File: src/rtl/context_sequencer.sv
// context_sequencer: owns the context counter (CCNT) and resolves halt/jump/predicated branches.
// Optional watchdog abort is compiled in when CONTEXT_SEQ_WDOG_EN is defined.
module context_sequencer #(
    parameter int CCNT_WIDTH    = 8,
    parameter int CONTEXT_DEPTH = 256,
    parameter int WDOG_CYCLES   = 1024
) (
    input  logic                  CLK_I,
    input  logic                  RST_N_I,
    input  logic                  EN_I,
    input  logic                  START_I,
    input  logic [CCNT_WIDTH-1:0] START_ADDR_I,
    input  logic                  PRED_I,
    input  logic [CCNT_WIDTH+3:0] CTRL_I,
    output logic [CCNT_WIDTH-1:0] CCNT_O,
    output logic                  RUN_O,
    output logic                  DONE_O,
    output logic                  ERR_O
);
    typedef enum logic [1:0] {
        ST_IDLE = 2'd0,
        ST_RUN  = 2'd1,
        ST_DONE = 2'd2
    } state_t;

    state_t state;

    if (CONTEXT_DEPTH > (2 ** CCNT_WIDTH) || CONTEXT_DEPTH < 1 || WDOG_CYCLES < 2) begin : g_bad_params
        $error("context_sequencer: illegal CONTEXT_DEPTH/WDOG_CYCLES for CCNT_WIDTH");
    end

    logic                  halt;
    logic                  jump;
    logic                  cond;
    logic                  inv;
    logic                  taken;
    logic [CCNT_WIDTH-1:0] target;
    logic [CCNT_WIDTH-1:0] start_addr_ok;
    logic [CCNT_WIDTH-1:0] target_ok;
    logic [CCNT_WIDTH-1:0] ccnt_inc;

    assign halt   = CTRL_I[CCNT_WIDTH+3];
    assign jump   = CTRL_I[CCNT_WIDTH+2];
    assign cond   = CTRL_I[CCNT_WIDTH+1];
    assign inv    = CTRL_I[CCNT_WIDTH];
    assign target = CTRL_I[CCNT_WIDTH-1:0];
    assign taken  = jump & (~cond | (PRED_I ^ inv));

    // Out-of-range addresses fall back to context 0 rather than aliasing into the memory.
    assign start_addr_ok = (32'(START_ADDR_I) < 32'(CONTEXT_DEPTH)) ? START_ADDR_I : '0;
    assign target_ok     = (32'(target) < 32'(CONTEXT_DEPTH)) ? target : '0;
    assign ccnt_inc      = (32'(CCNT_O) == 32'(CONTEXT_DEPTH - 1)) ? '0 : CCNT_O + 1'b1;

`ifdef CONTEXT_SEQ_WDOG_EN
    localparam int WDOG_W = $clog2(WDOG_CYCLES);
    localparam logic [WDOG_W-1:0] WDOG_LAST = WDOG_W'(WDOG_CYCLES - 1);

    logic [WDOG_W-1:0] wdog_cnt;
    logic              err_q;
    logic              wdog_expire;

    assign wdog_expire = (wdog_cnt == WDOG_LAST);
    assign ERR_O       = err_q;
`else
    assign ERR_O = 1'b0;
`endif

    // Handshake: START_I is a request taken only in IDLE with EN_I high; there is no ready,
    // acceptance shows as RUN_O=1 after the sampling edge. EN_I low freezes every register.
    always_ff @(posedge CLK_I or negedge RST_N_I) begin
        if (!RST_N_I) begin
            state  <= ST_IDLE;
            CCNT_O <= '0;
            RUN_O  <= 1'b0;
            DONE_O <= 1'b0;
`ifdef CONTEXT_SEQ_WDOG_EN
            wdog_cnt <= '0;
            err_q    <= 1'b0;
`endif
        end else if (EN_I) begin
            unique case (state)
                ST_IDLE: begin
                    if (START_I) begin
                        state  <= ST_RUN;
                        CCNT_O <= start_addr_ok;
                        RUN_O  <= 1'b1;
`ifdef CONTEXT_SEQ_WDOG_EN
                        wdog_cnt <= '0;
                        err_q    <= 1'b0;
`endif
                    end
                end
                ST_RUN: begin
`ifdef CONTEXT_SEQ_WDOG_EN
                    wdog_cnt <= wdog_cnt + 1'b1;
`endif
                    if (halt) begin
                        state  <= ST_DONE;
                        RUN_O  <= 1'b0;
                        DONE_O <= 1'b1;
`ifdef CONTEXT_SEQ_WDOG_EN
                    end else if (wdog_expire) begin
                        state  <= ST_DONE;
                        RUN_O  <= 1'b0;
                        DONE_O <= 1'b1;
                        err_q  <= 1'b1;
`endif
                    end else if (taken) begin
                        CCNT_O <= target_ok;
                    end else begin
                        CCNT_O <= ccnt_inc;
                    end
                end
                ST_DONE: begin
                    state  <= ST_IDLE;
                    DONE_O <= 1'b0;
                end
                default: begin
                    state  <= ST_IDLE;
                    RUN_O  <= 1'b0;
                    DONE_O <= 1'b0;
                end
            endcase
        end
    end

endmodule

File: config.mk
export PLATFORM = ihp-sg13g2
export DESIGN_NAME = context_sequencer
export DESIGN_NICKNAME = d
export VERILOG_FILES = /design/src/rtl/context_sequencer.sv
export SDC_FILE = /design/constraint.sdc
export NUM_CORES = 1
export LEC_CHECK = 0
export BUFFER_PORTS_ARGS = -buffer_cell sg13g2_buf_4
export CAP_MARGIN = 10
export CELL_PAD_IN_SITES_DETAIL_PLACEMENT = 0
export CELL_PAD_IN_SITES_GLOBAL_PLACEMENT = 1
export CORE_AREA = 25 25 91 106
export CTS_CLUSTER_DIAMETER = 40
export CTS_CLUSTER_SIZE = 7
export DETAILED_ROUTE_END_ITERATION = 7
export DIE_AREA = 0 0 116 131
export PLACE_DENSITY_LB_ADDON = 0.1
export SKIP_CTS_REPAIR_TIMING = 1
export SKIP_LAST_GASP = 1
export SLEW_MARGIN = 20
export SYNTH_ARGS = -nofsm -noshare
export SYNTH_HDL_FRONTEND = slang
export SYNTH_SLANG_ARGS = --single-unit
File: constraint.sdc
create_clock -name CLK_I -period 1.5 [get_ports CLK_I]
set_input_delay 0.15 -clock CLK_I [delete_from_list [all_inputs] [get_ports CLK_I]]
set_output_delay 0.15 -clock CLK_I [all_outputs]
set_load 0.01 [all_outputs]
==> flow_summary.json, run 1 <==
{
  "grt_pass1_vias": 893,
  "ir_drop_v": 0.004398,
  "setup-violations-final": 0,
  "critPathRequiredTime_ps": 1550,
  "fmax_ghz": 0.8832,
  "min_to": "DONE_O$_DFFE_PN0P_",
  "r2r_slack_ps": 370,
  "hold_violations": 0,
  "antennaDiodeCount": 0,
  "rsz0062_at_grt": "false",
  "ys_top_cells_by_count": "dfrbpq_1 (12), a21oi_1 (11), nand2_1 (11)",
  "cts_root_buf": "buf_4",
  "core_area_um2": 5182,
  "grt_max_degree": 9,
  "dieArea_um2": 15200,
  "cts_sinks": 12,
  "finClkSkew_ps": 0.6869,
  "path_buf_inv": 1,
  "finalSetupTns_ps": 0,
  "powerDensity_nw_per_um2": 685.6,
  "cts_tree": "done",
  "worstSkewPairLatency_ps": 170,
  "yosysTopAreaCell": "dfrbpq_1",
  "cts-buffers-inserted": 3,
  "rows": 21,
  "pwr-share-seq": 0.516,
  "drv_fanout": 0,
  "vias": 786,
  "combinationalPowerShare": 0.376,
  "pwr-share-clk": 0.109,
  "clk_pin_slew_ps": 50,
  "crit_arrival_ps": 1180,
  "drtAntennaViolNets": 0,
  "min_from": "EN_I",
  "nets": 166,
  "hold_class": "input pin to flop",
  "netlist_instances": 103,
  "p_sw_frac": 0.2902,
  "internal_power_mw": 0.9587,
  "grt_usage": 0.03609,
  "drt_iter0_drc": 19,
  "synth_nets": 128,
  "initial_core_util": 0.2850,
  "htreeDepth": 1,
  "crit_path_max_incr_delay_ps": 250,
  "power_switching_mw": 0.3921,
  "dpl.hpwl_mm": 3.162,
  "holdPathStages": 2,
  "filler_cell_count": 354,
  "synth_area_um2": 1477,
  "viasPerCell": 5.655,
  "worst-path-max-fanout": 7,
  "wl_per_cell_um": 27.39,
  "drt_first_pass_iters": 4,
  "cap_violations": 0,
  "antenna_found_initial": 0,
  "die_h_um": 131,
  "grt_overflow": 0,
  "clk_path_buf_depth": 2,
  "path_cells": "nor2b_1, buf_1, nand2_1, a21o_1, o21ai_1, a21oi_1",
  "ioPinCount": 36,
  "status": "complete, no violations",
  "cp-end-kind": "flop",
  "dp_cells": 136,
  "start_kind": "flop",
  "crit_slowest_cell": "dfrbpq_1",
  "die_w_um": 116,
  "synth_top_area_frac": 0.3981,
  "taps": 0,
  "final_layout_size_suffix_gt1_frac": 0.2734,
  "worst_slew_pin_slew_ps": 294.2,
  "finalCritPeriodShare": 0.7548,
  "drt_wl_total_mm": 3.807,
  "area.growth.synth_to_final_pct": 33.42,
  "ys_seq_area_frac": 0.3981,
  "avgSynthCellArea_um2": 14.34,
  "max-slew-margin-rel": 0.8827,
  "holdWs_ps": 143.8,
  "ys_types": 25,
  "crit_family": "simple AND/OR/NAND/NOR gates",
  "final_cells": 139,
  "finalCriticalPeriod_ps": 1132,
  "drv_slew": 0,
  "place_congestion": 0.5130,
  "ys.flop_type": "dfrbpq_1",
  "drc": 0,
  "io_buffers": 34,
  "synthTopCellsByArea": "dfrbpq_1 (40%), a21oi_1 (6.8%), a22oi_1 (5.9%)",
  "synth-seq-cells": 12,
  "ff2ff_path_depth": 6,
  "worstSetupPathType": "flop to flop",
  "ys_warn_count": 1,
  "p_leak_nw": 208.7,
  "r2r-start": "state[0]$_DFFE_PN0P_",
  "grt_pass1_wl_mm": 5.911,
  "timing.rr.end": "CCNT_O[0]$_DFFE_PN0P_",
  "yosysMostFrequentCell": "dfrbpq_1"
}
## logic make-up (layout without fill, tap and decap cells)
group                     after synthesis  in the layout  synth area share
and+or+nand+nor                        38             38            0.2249
AOI/OAI and AO/OA                      29             29            0.1989
buffers and inverters                  15             51           0.08724
DFF                                    12             12            0.3981
xor gates and xnor gates                5              5           0.04915
muxes                                   3              3           0.03686
other                                   1              1          0.004915
## layout make-up
type	count	area, µm²	area share
Clock buffer	3	43.55	0.02210
Timing Repair Buffer	39	529.8	0.2689
Sequential cell	12	587.9	0.2983
Tie cell	1	7.258	0.003683
Inverter	9	48.99	0.02486
Multi-Input combinational cell	75	753.0	0.3821
## worst max-delay path by stage
stage                                  endpoint  depth (start not counted)  slack [ps]             startpoint
after global placement    CCNT_O[6]$_DFFE_PN0P_                          5         370   state[0]$_DFFE_PN0P_
final                     CCNT_O[0]$_DFFE_PN0P_                          6         370   state[0]$_DFFE_PN0P_
after detailed placement  CCNT_O[7]$_DFFE_PN0P_                          5         380   state[0]$_DFFE_PN0P_
after global routing      CCNT_O[0]$_DFFE_PN0P_                          6         260   state[0]$_DFFE_PN0P_
after floorplan           CCNT_O[7]$_DFFE_PN0P_                          5         570  CCNT_O[0]$_DFFE_PN0P_
after CTS                 CCNT_O[7]$_DFFE_PN0P_                          5         360   state[0]$_DFFE_PN0P_
## through the flow
| step | utilization | total power, mW | worst slack [ps] | area (µm²) |
|---|---|---|---|---|
| floorplan | - | 0.9756 | 570.6 | 1477 |
| global placement | 0.3718 | 1.226 | 366.5 | 1927 |
| detailed placement | 0.3718 | 1.221 | 382.1 | 1927 |
| CTS | 0.3803 | 1.377 | 364.8 | 1970 |
| global route | 0.3803 | 1.454 | 262.4 | 1970 |
| finish | 0.3803 | 1.351 | 367.7 | 1970 |
## per-layer routing
layer | global-route usage | up-vias | routed length, µm
Metal1 | - | 438 | -
Metal2 | 0.08917 | 346 | 2070
Metal3 | 0.05867 | 2 | 1721
Metal4 | 0 | 0 | 15
Metal5 | 0 | - | 0
## layout by cell type (no fill, tap or decap), drive strengths merged, types with 4 or more instances in the layout
master  instances
buf            42
dfrbpq         12
nand2          11
a21oi          11
inv             9
nand3           9
a22oi           8
o21ai           6
nor2            5
xnor2           4
## power groups by stage
stage               Combinational [mW]  Sequential (mW)  Clock [mW]
detailed placement               0.516            0.706           0
global placement                 0.522            0.704           0
floorplan                        0.275            0.701           0
CTS                              0.518            0.701       0.157
finish                           0.508            0.697       0.147
global route                     0.569            0.718       0.167
## state kept, by name (all words and copies together), names as in the netlist
name and count:
DONE_O 1, state 2, CCNT_O 8, RUN_O 1
Power figures use the tool's default switching activity.
==> inputs of run 2 (changes only) <==
clock period = 1.2 ns   (was 1.5 ns; I/O delays follow)
==> run 2 against run 1 <==
Clock skew is 2.9 ps higher. Sequential power is 25% higher. Clock-buffer cell count stayed put. Sequential share of layout area is 0.11 points lower. Via count is 2.9% higher. Critical endpoint is now CCNT_O[7]$_DFFE_PN0P_.
==> flow_summary.json, run 2 (synthesis results as in run 1) <==
{
  "grt_overflow": 0,
  "top_regs": "CCNT_O (8), state (2)",
  "dpl.hpwl_mm": 3.187,
  "grt_max_degree": 9,
  "cts-buffers-inserted": 3,
  "grt_pass1_wl_mm": 5.832,
  "cap_violations": 0,
  "wl_metal2_mm": 2.068,
  "placed_area_um2": 1934,
  "finalSetupTns_ps": 0,
  "die_w_um": 116,
  "worstSetupPathType": "flop to flop",
  "highest-signal-layer": "Metal4",
  "antenna_found_initial": 0,
  "drv_slew": 0,
  "final_cell_mix": "buf_4 (37), dfrbpq_1 (12), nand2_1 (11), a21oi_1 (11)",
  "drt_iter0_drc": 39,
  "p_sw_frac": 0.2902,
  "multiInputGateArea_um2": 753.0,
  "cp-end-kind": "flop",
  "finClkSkew_ps": 3.629,
  "final_cells": 140,
  "ir_drop_v": 0.004738,
  "finalPower_mw": 1.692,
  "grt_pass1_vias": 883,
  "finalCriticalPeriod_ps": 1046,
  "drt_wl_total_mm": 3.774,
  "combinationalPowerShare": 0.376,
  "worstSkewPairLatency_ps": 170,
  "cts_sinks": 12,
  "pre_cts_ws_ps": 175.2,
  "worst-path-max-fanout": 7,
  "io_buffers": 34,
  "viasPerCell": 5.779,
  "holdWs_ps": 112.6,
  "ioPinCount": 36,
  "drv_fanout": 0,
  "internal_power_mw": 1.201,
  "setup_ws_ps": 154.0,
  "finalCritPeriodShare": 0.8717,
  "layout_commonest_cell": "buf_4",
  "setup-violations-final": 0,
  "pwr-share-clk": 0.110,
  "p_leak_nw": 207.6,
  "final_cell_area_um2": 1978,
  "rsz0062_at_grt": "false",
  "crit_arrival_ps": 1100,
  "clk_path_buf_depth": 2,
  "filler_cell_count": 358,
  "dr_wl_metal3_mm": 1.696,
  "die_h_um": 131,
  "drc": 0,
  "worst_slew_pin_slew_ps": 240.7,
  "cts_tree": "done",
  "taps": 0,
  "htreeDepth": 1,
  "max-slew-margin-rel": 0.9040,
  "regMostFlops": "CCNT_O",
  "grt_usage": 0.03504,
  "pwr-share-seq": 0.514,
  "ff_latch_area_um2": 587.9,
  "fin_util": 0.3817,
  "dieArea_um2": 15200,
  "hold_class": "input pin to flop",
  "core_area_um2": 5182,
  "drt_first_pass_iters": 4,
  "rows": 21,
  "power_switching_mw": 0.4911,
  "nets": 167,
  "critPathRequiredTime_ps": 1250,
  "fmax_ghz": 0.9560,
  "wl_per_cell_um": 26.96,
  "final_layout_size_suffix_gt1_frac": 0.2714,
  "start_kind": "flop",
  "dp_cells": 137,
  "powerDensity_nw_per_um2": 855.5,
  "status": "complete, no violations",
  "antennaDiodeCount": 0,
  "hold_violations": 0,
  "area.growth.synth_to_final_pct": 33.91,
  "drtAntennaViolNets": 0,
  "clk_pin_slew_ps": 50,
  "metal4_length_um": 9,
  "vias": 809,
  "initial_core_util": 0.2850,
  "place_congestion": 0.4977,
  "cts_root_buf": "buf_4",
  "largest_register_ff_count": 8
}
-- run 2: cell count changes in the layout (fill, tap and decap cells not counted), sizes merged --
cell / before / now
buf: 42 / 43
-- run 2: per-layer routing --
metal / track usage / up-vias
Metal2: 0.08614 / 369
Metal1: - / 438
Metal5: 0 / -
Metal3: 0.05729 / 2
Metal4: 0 / 0
-- run 2: path summary, 6_finish.rpt --
check,cells after the start,start,endpoint,slack [ps]
min reg2reg,2,DONE_O$_DFFE_PN0P_,DONE_O$_DFFE_PN0P_,290
min in group asynchronous,1,RST_N_I,RUN_O$_DFFE_PN0P_,140
min,2,EN_I,DONE_O$_DFFE_PN0P_,110
max reg2reg,5,CCNT_O[0]$_DFFE_PN0P_,CCNT_O[7]$_DFFE_PN0P_,150
max in group asynchronous,2,RST_N_I,CCNT_O[4]$_DFFE_PN0P_,750
max,5,CCNT_O[0]$_DFFE_PN0P_,CCNT_O[7]$_DFFE_PN0P_,150
-- run 2: layout make-up --
type / instances / share of cell area
flip-flops and latches: 12 / 0.2972
inverters: 9 / 0.02477
repair buffers: 40 / 0.2716
tie cells: 1 / 0.003670
clock buffers: 3 / 0.02202
multi-input cells: 75 / 0.3807
-- run 2: power groups by stage --
stage / logic, mW / registers [mW] / clock network [mW]
final: 0.637 / 0.870 / 0.185
after global routing: 0.708 / 0.893 / 0.207
after CTS: 0.651 / 0.873 / 0.193
after detailed placement: 0.646 / 0.879 / 0
after global placement: 0.653 / 0.877 / 0
after floorplan: 0.343 / 0.876 / 0
-- run 2: worst max-delay path: stages, from the launching register on --
cell and delay (ps):
dfrbpq_1 260, nand4_1 210, nor2_2 140, a221oi_1 120, nand2b_1 110, a22oi_1 80
==> inputs of run 3 (changes only) <==
==> constraint.sdc (replaced) <==
create_clock -name CLK_I -period 1.2 [get_ports CLK_I]
set_input_delay 0.18 -clock CLK_I [delete_from_list [all_inputs] [get_ports CLK_I]]
set_output_delay 0.18 -clock CLK_I [all_outputs]
set_load 0.01 [all_outputs]
==> run 3 against run 2 <==
Setup slack improved by 6.9 ps. Fmax increased by 0.67%. Combinational power increased by 5.5%. Sequential cell count unchanged. Final cell count increased by 1.4%. Die area unchanged. Register-to-register slack about the same. Hold slack improved by 56 ps. Critical endpoint unchanged. Highest routed layer unchanged.
==> flow_summary.json, run 3 (synthesis results as in run 1) <==
{
  "antenna_found_initial": 0,
  "worstSetupPathType": "flop to flop",
  "ioPinCount": 36,
  "clk_path_buf_depth": 2,
  "dpl.hpwl_mm": 3.150,
  "layout_commonest_cell": "buf_4",
  "powerDensity_nw_per_um2": 850.5,
  "finClkSkew_ps": 2.775,
  "p_sw_frac": 0.2859,
  "worst-path-max-fanout": 5,
  "vias": 813,
  "rsz0062_at_grt": "false",
  "grt_pass1_wl_mm": 5.659,
  "taps": 0,
  "cts_tree": "done",
  "cp-end-kind": "flop",
  "start_kind": "flop",
  "drc": 0,
  "final_layout_size_suffix_gt1_frac": 0.2676,
  "status": "complete, no violations",
  "dr_wl_metal3_mm": 1.695,
  "io_buffers": 34,
  "wl_per_cell_um": 26.05,
  "final_cell_area_um2": 1992,
  "drv_fanout": 0,
  "ff_latch_area_um2": 587.9,
  "drt_wl_total_mm": 3.699,
  "grt_overflow": 0,
  "clk_pin_slew_ps": 50,
  "multiInputGateArea_um2": 753.0,
  "holdWs_ps": 168.7,
  "wl_metal2_mm": 1.989,
  "max-slew-margin-rel": 0.9025,
  "antennaDiodeCount": 0,
  "hold_violations": 0,
  "pwr-share-seq": 0.496,
  "crit_arrival_ps": 1080,
  "htreeDepth": 1,
  "grt_pass1_vias": 845,
  "largest_register_ff_count": 8,
  "place_congestion": 0.4946,
  "filler_cell_count": 365,
  "fmax_ghz": 0.9624,
  "viasPerCell": 5.725,
  "fin_util": 0.3845,
  "regMostFlops": "CCNT_O",
  "dp_cells": 139,
  "pwr-share-clk": 0.107,
  "drt_iter0_drc": 67,
  "setup_ws_ps": 160.9,
  "finalSetupTns_ps": 0,
  "cts_root_buf": "buf_4",
  "power_switching_mw": 0.4844,
  "worstSkewPairLatency_ps": 170,
  "pre_cts_ws_ps": 148.8,
  "ir_drop_v": 0.007273,
  "grt_usage": 0.03412,
  "cts_sinks": 12,
  "core_area_um2": 5182,
  "worst_slew_pin_slew_ps": 244.4,
  "finalCritPeriodShare": 0.8659,
  "internal_power_mw": 1.210,
  "setup-violations-final": 0,
  "finalPower_mw": 1.694,
  "metal4_length_um": 15,
  "finalCriticalPeriod_ps": 1039,
  "nets": 169,
  "critPathRequiredTime_ps": 1240,
  "die_w_um": 116,
  "hold_class": "input pin to flop",
  "combinationalPowerShare": 0.397,
  "drt_first_pass_iters": 4,
  "drv_slew": 0,
  "grt_max_degree": 9,
  "p_leak_nw": 205.8,
  "cts-buffers-inserted": 3,
  "rows": 21,
  "placed_area_um2": 1949,
  "area.growth.synth_to_final_pct": 34.89,
  "die_h_um": 131,
  "dieArea_um2": 15200,
  "initial_core_util": 0.2850,
  "cap_violations": 0,
  "final_cells": 142,
  "final_cell_mix": "buf_4 (37), dfrbpq_1 (12), nand2_1 (11), a21oi_1 (11)",
  "drtAntennaViolNets": 0,
  "top_regs": "CCNT_O (8), state (2)"
}
run 3: changes by cell type in the layout (fill, tap and decap cells not counted):
cell | before | now
buf_1 | 6 | 8
run 3: final cells by class:
type / count / share of cell area
flip-flops and latches: 12 / 0.2951
inverters: 9 / 0.02459
multi-input cells: 75 / 0.3780
clock buffers: 3 / 0.02186
tie cells: 1 / 0.003643
repair buffers: 42 / 0.2769
run 3: critical path, stage by stage (launching register included):
cell      delay (ps)
dfrbpq_1         240
nand4_1          200
nor2_2           160
a221oi_1         110
nand2b_1         110
a22oi_1           90
run 3: per-layer routing:
layer,track usage,part of all wire
Metal2,0.08402,0.54
Metal3,0.05567,0.46
Metal4,0,0.0041
Metal5,0,0
run 3: power groups by stage:
stage	Sequential (mW)	Clock, mW	Combinational (mW)
6_report	0.841	0.181	0.672
5_1_grt	0.862	0.196	0.749
4_1_cts	0.844	0.185	0.687
3_5_place_dp	0.850	0	0.684
3_3_place_gp	0.852	0	0.682
2_1_floorplan	0.876	0	0.343
run 3: path summary, 6_finish.rpt:
| path | start | endpoint | slack (ps) | cells past startpoint |
|---|---|---|---|---|
| min | EN_I | state[0]$_DFFE_PN0P_ | 170 | 2 |
| max in group asynchronous | RST_N_I | state[0]$_DFFE_PN0P_ | 720 | 2 |
| max | CCNT_O[3]$_DFFE_PN0P_ | CCNT_O[7]$_DFFE_PN0P_ | 160 | 5 |
| min reg2reg | DONE_O$_DFFE_PN0P_ | DONE_O$_DFFE_PN0P_ | 300 | 2 |
| max reg2reg | CCNT_O[3]$_DFFE_PN0P_ | CCNT_O[7]$_DFFE_PN0P_ | 160 | 5 |
| min in group asynchronous | RST_N_I | RUN_O$_DFFE_PN0P_ | 210 | 1 |
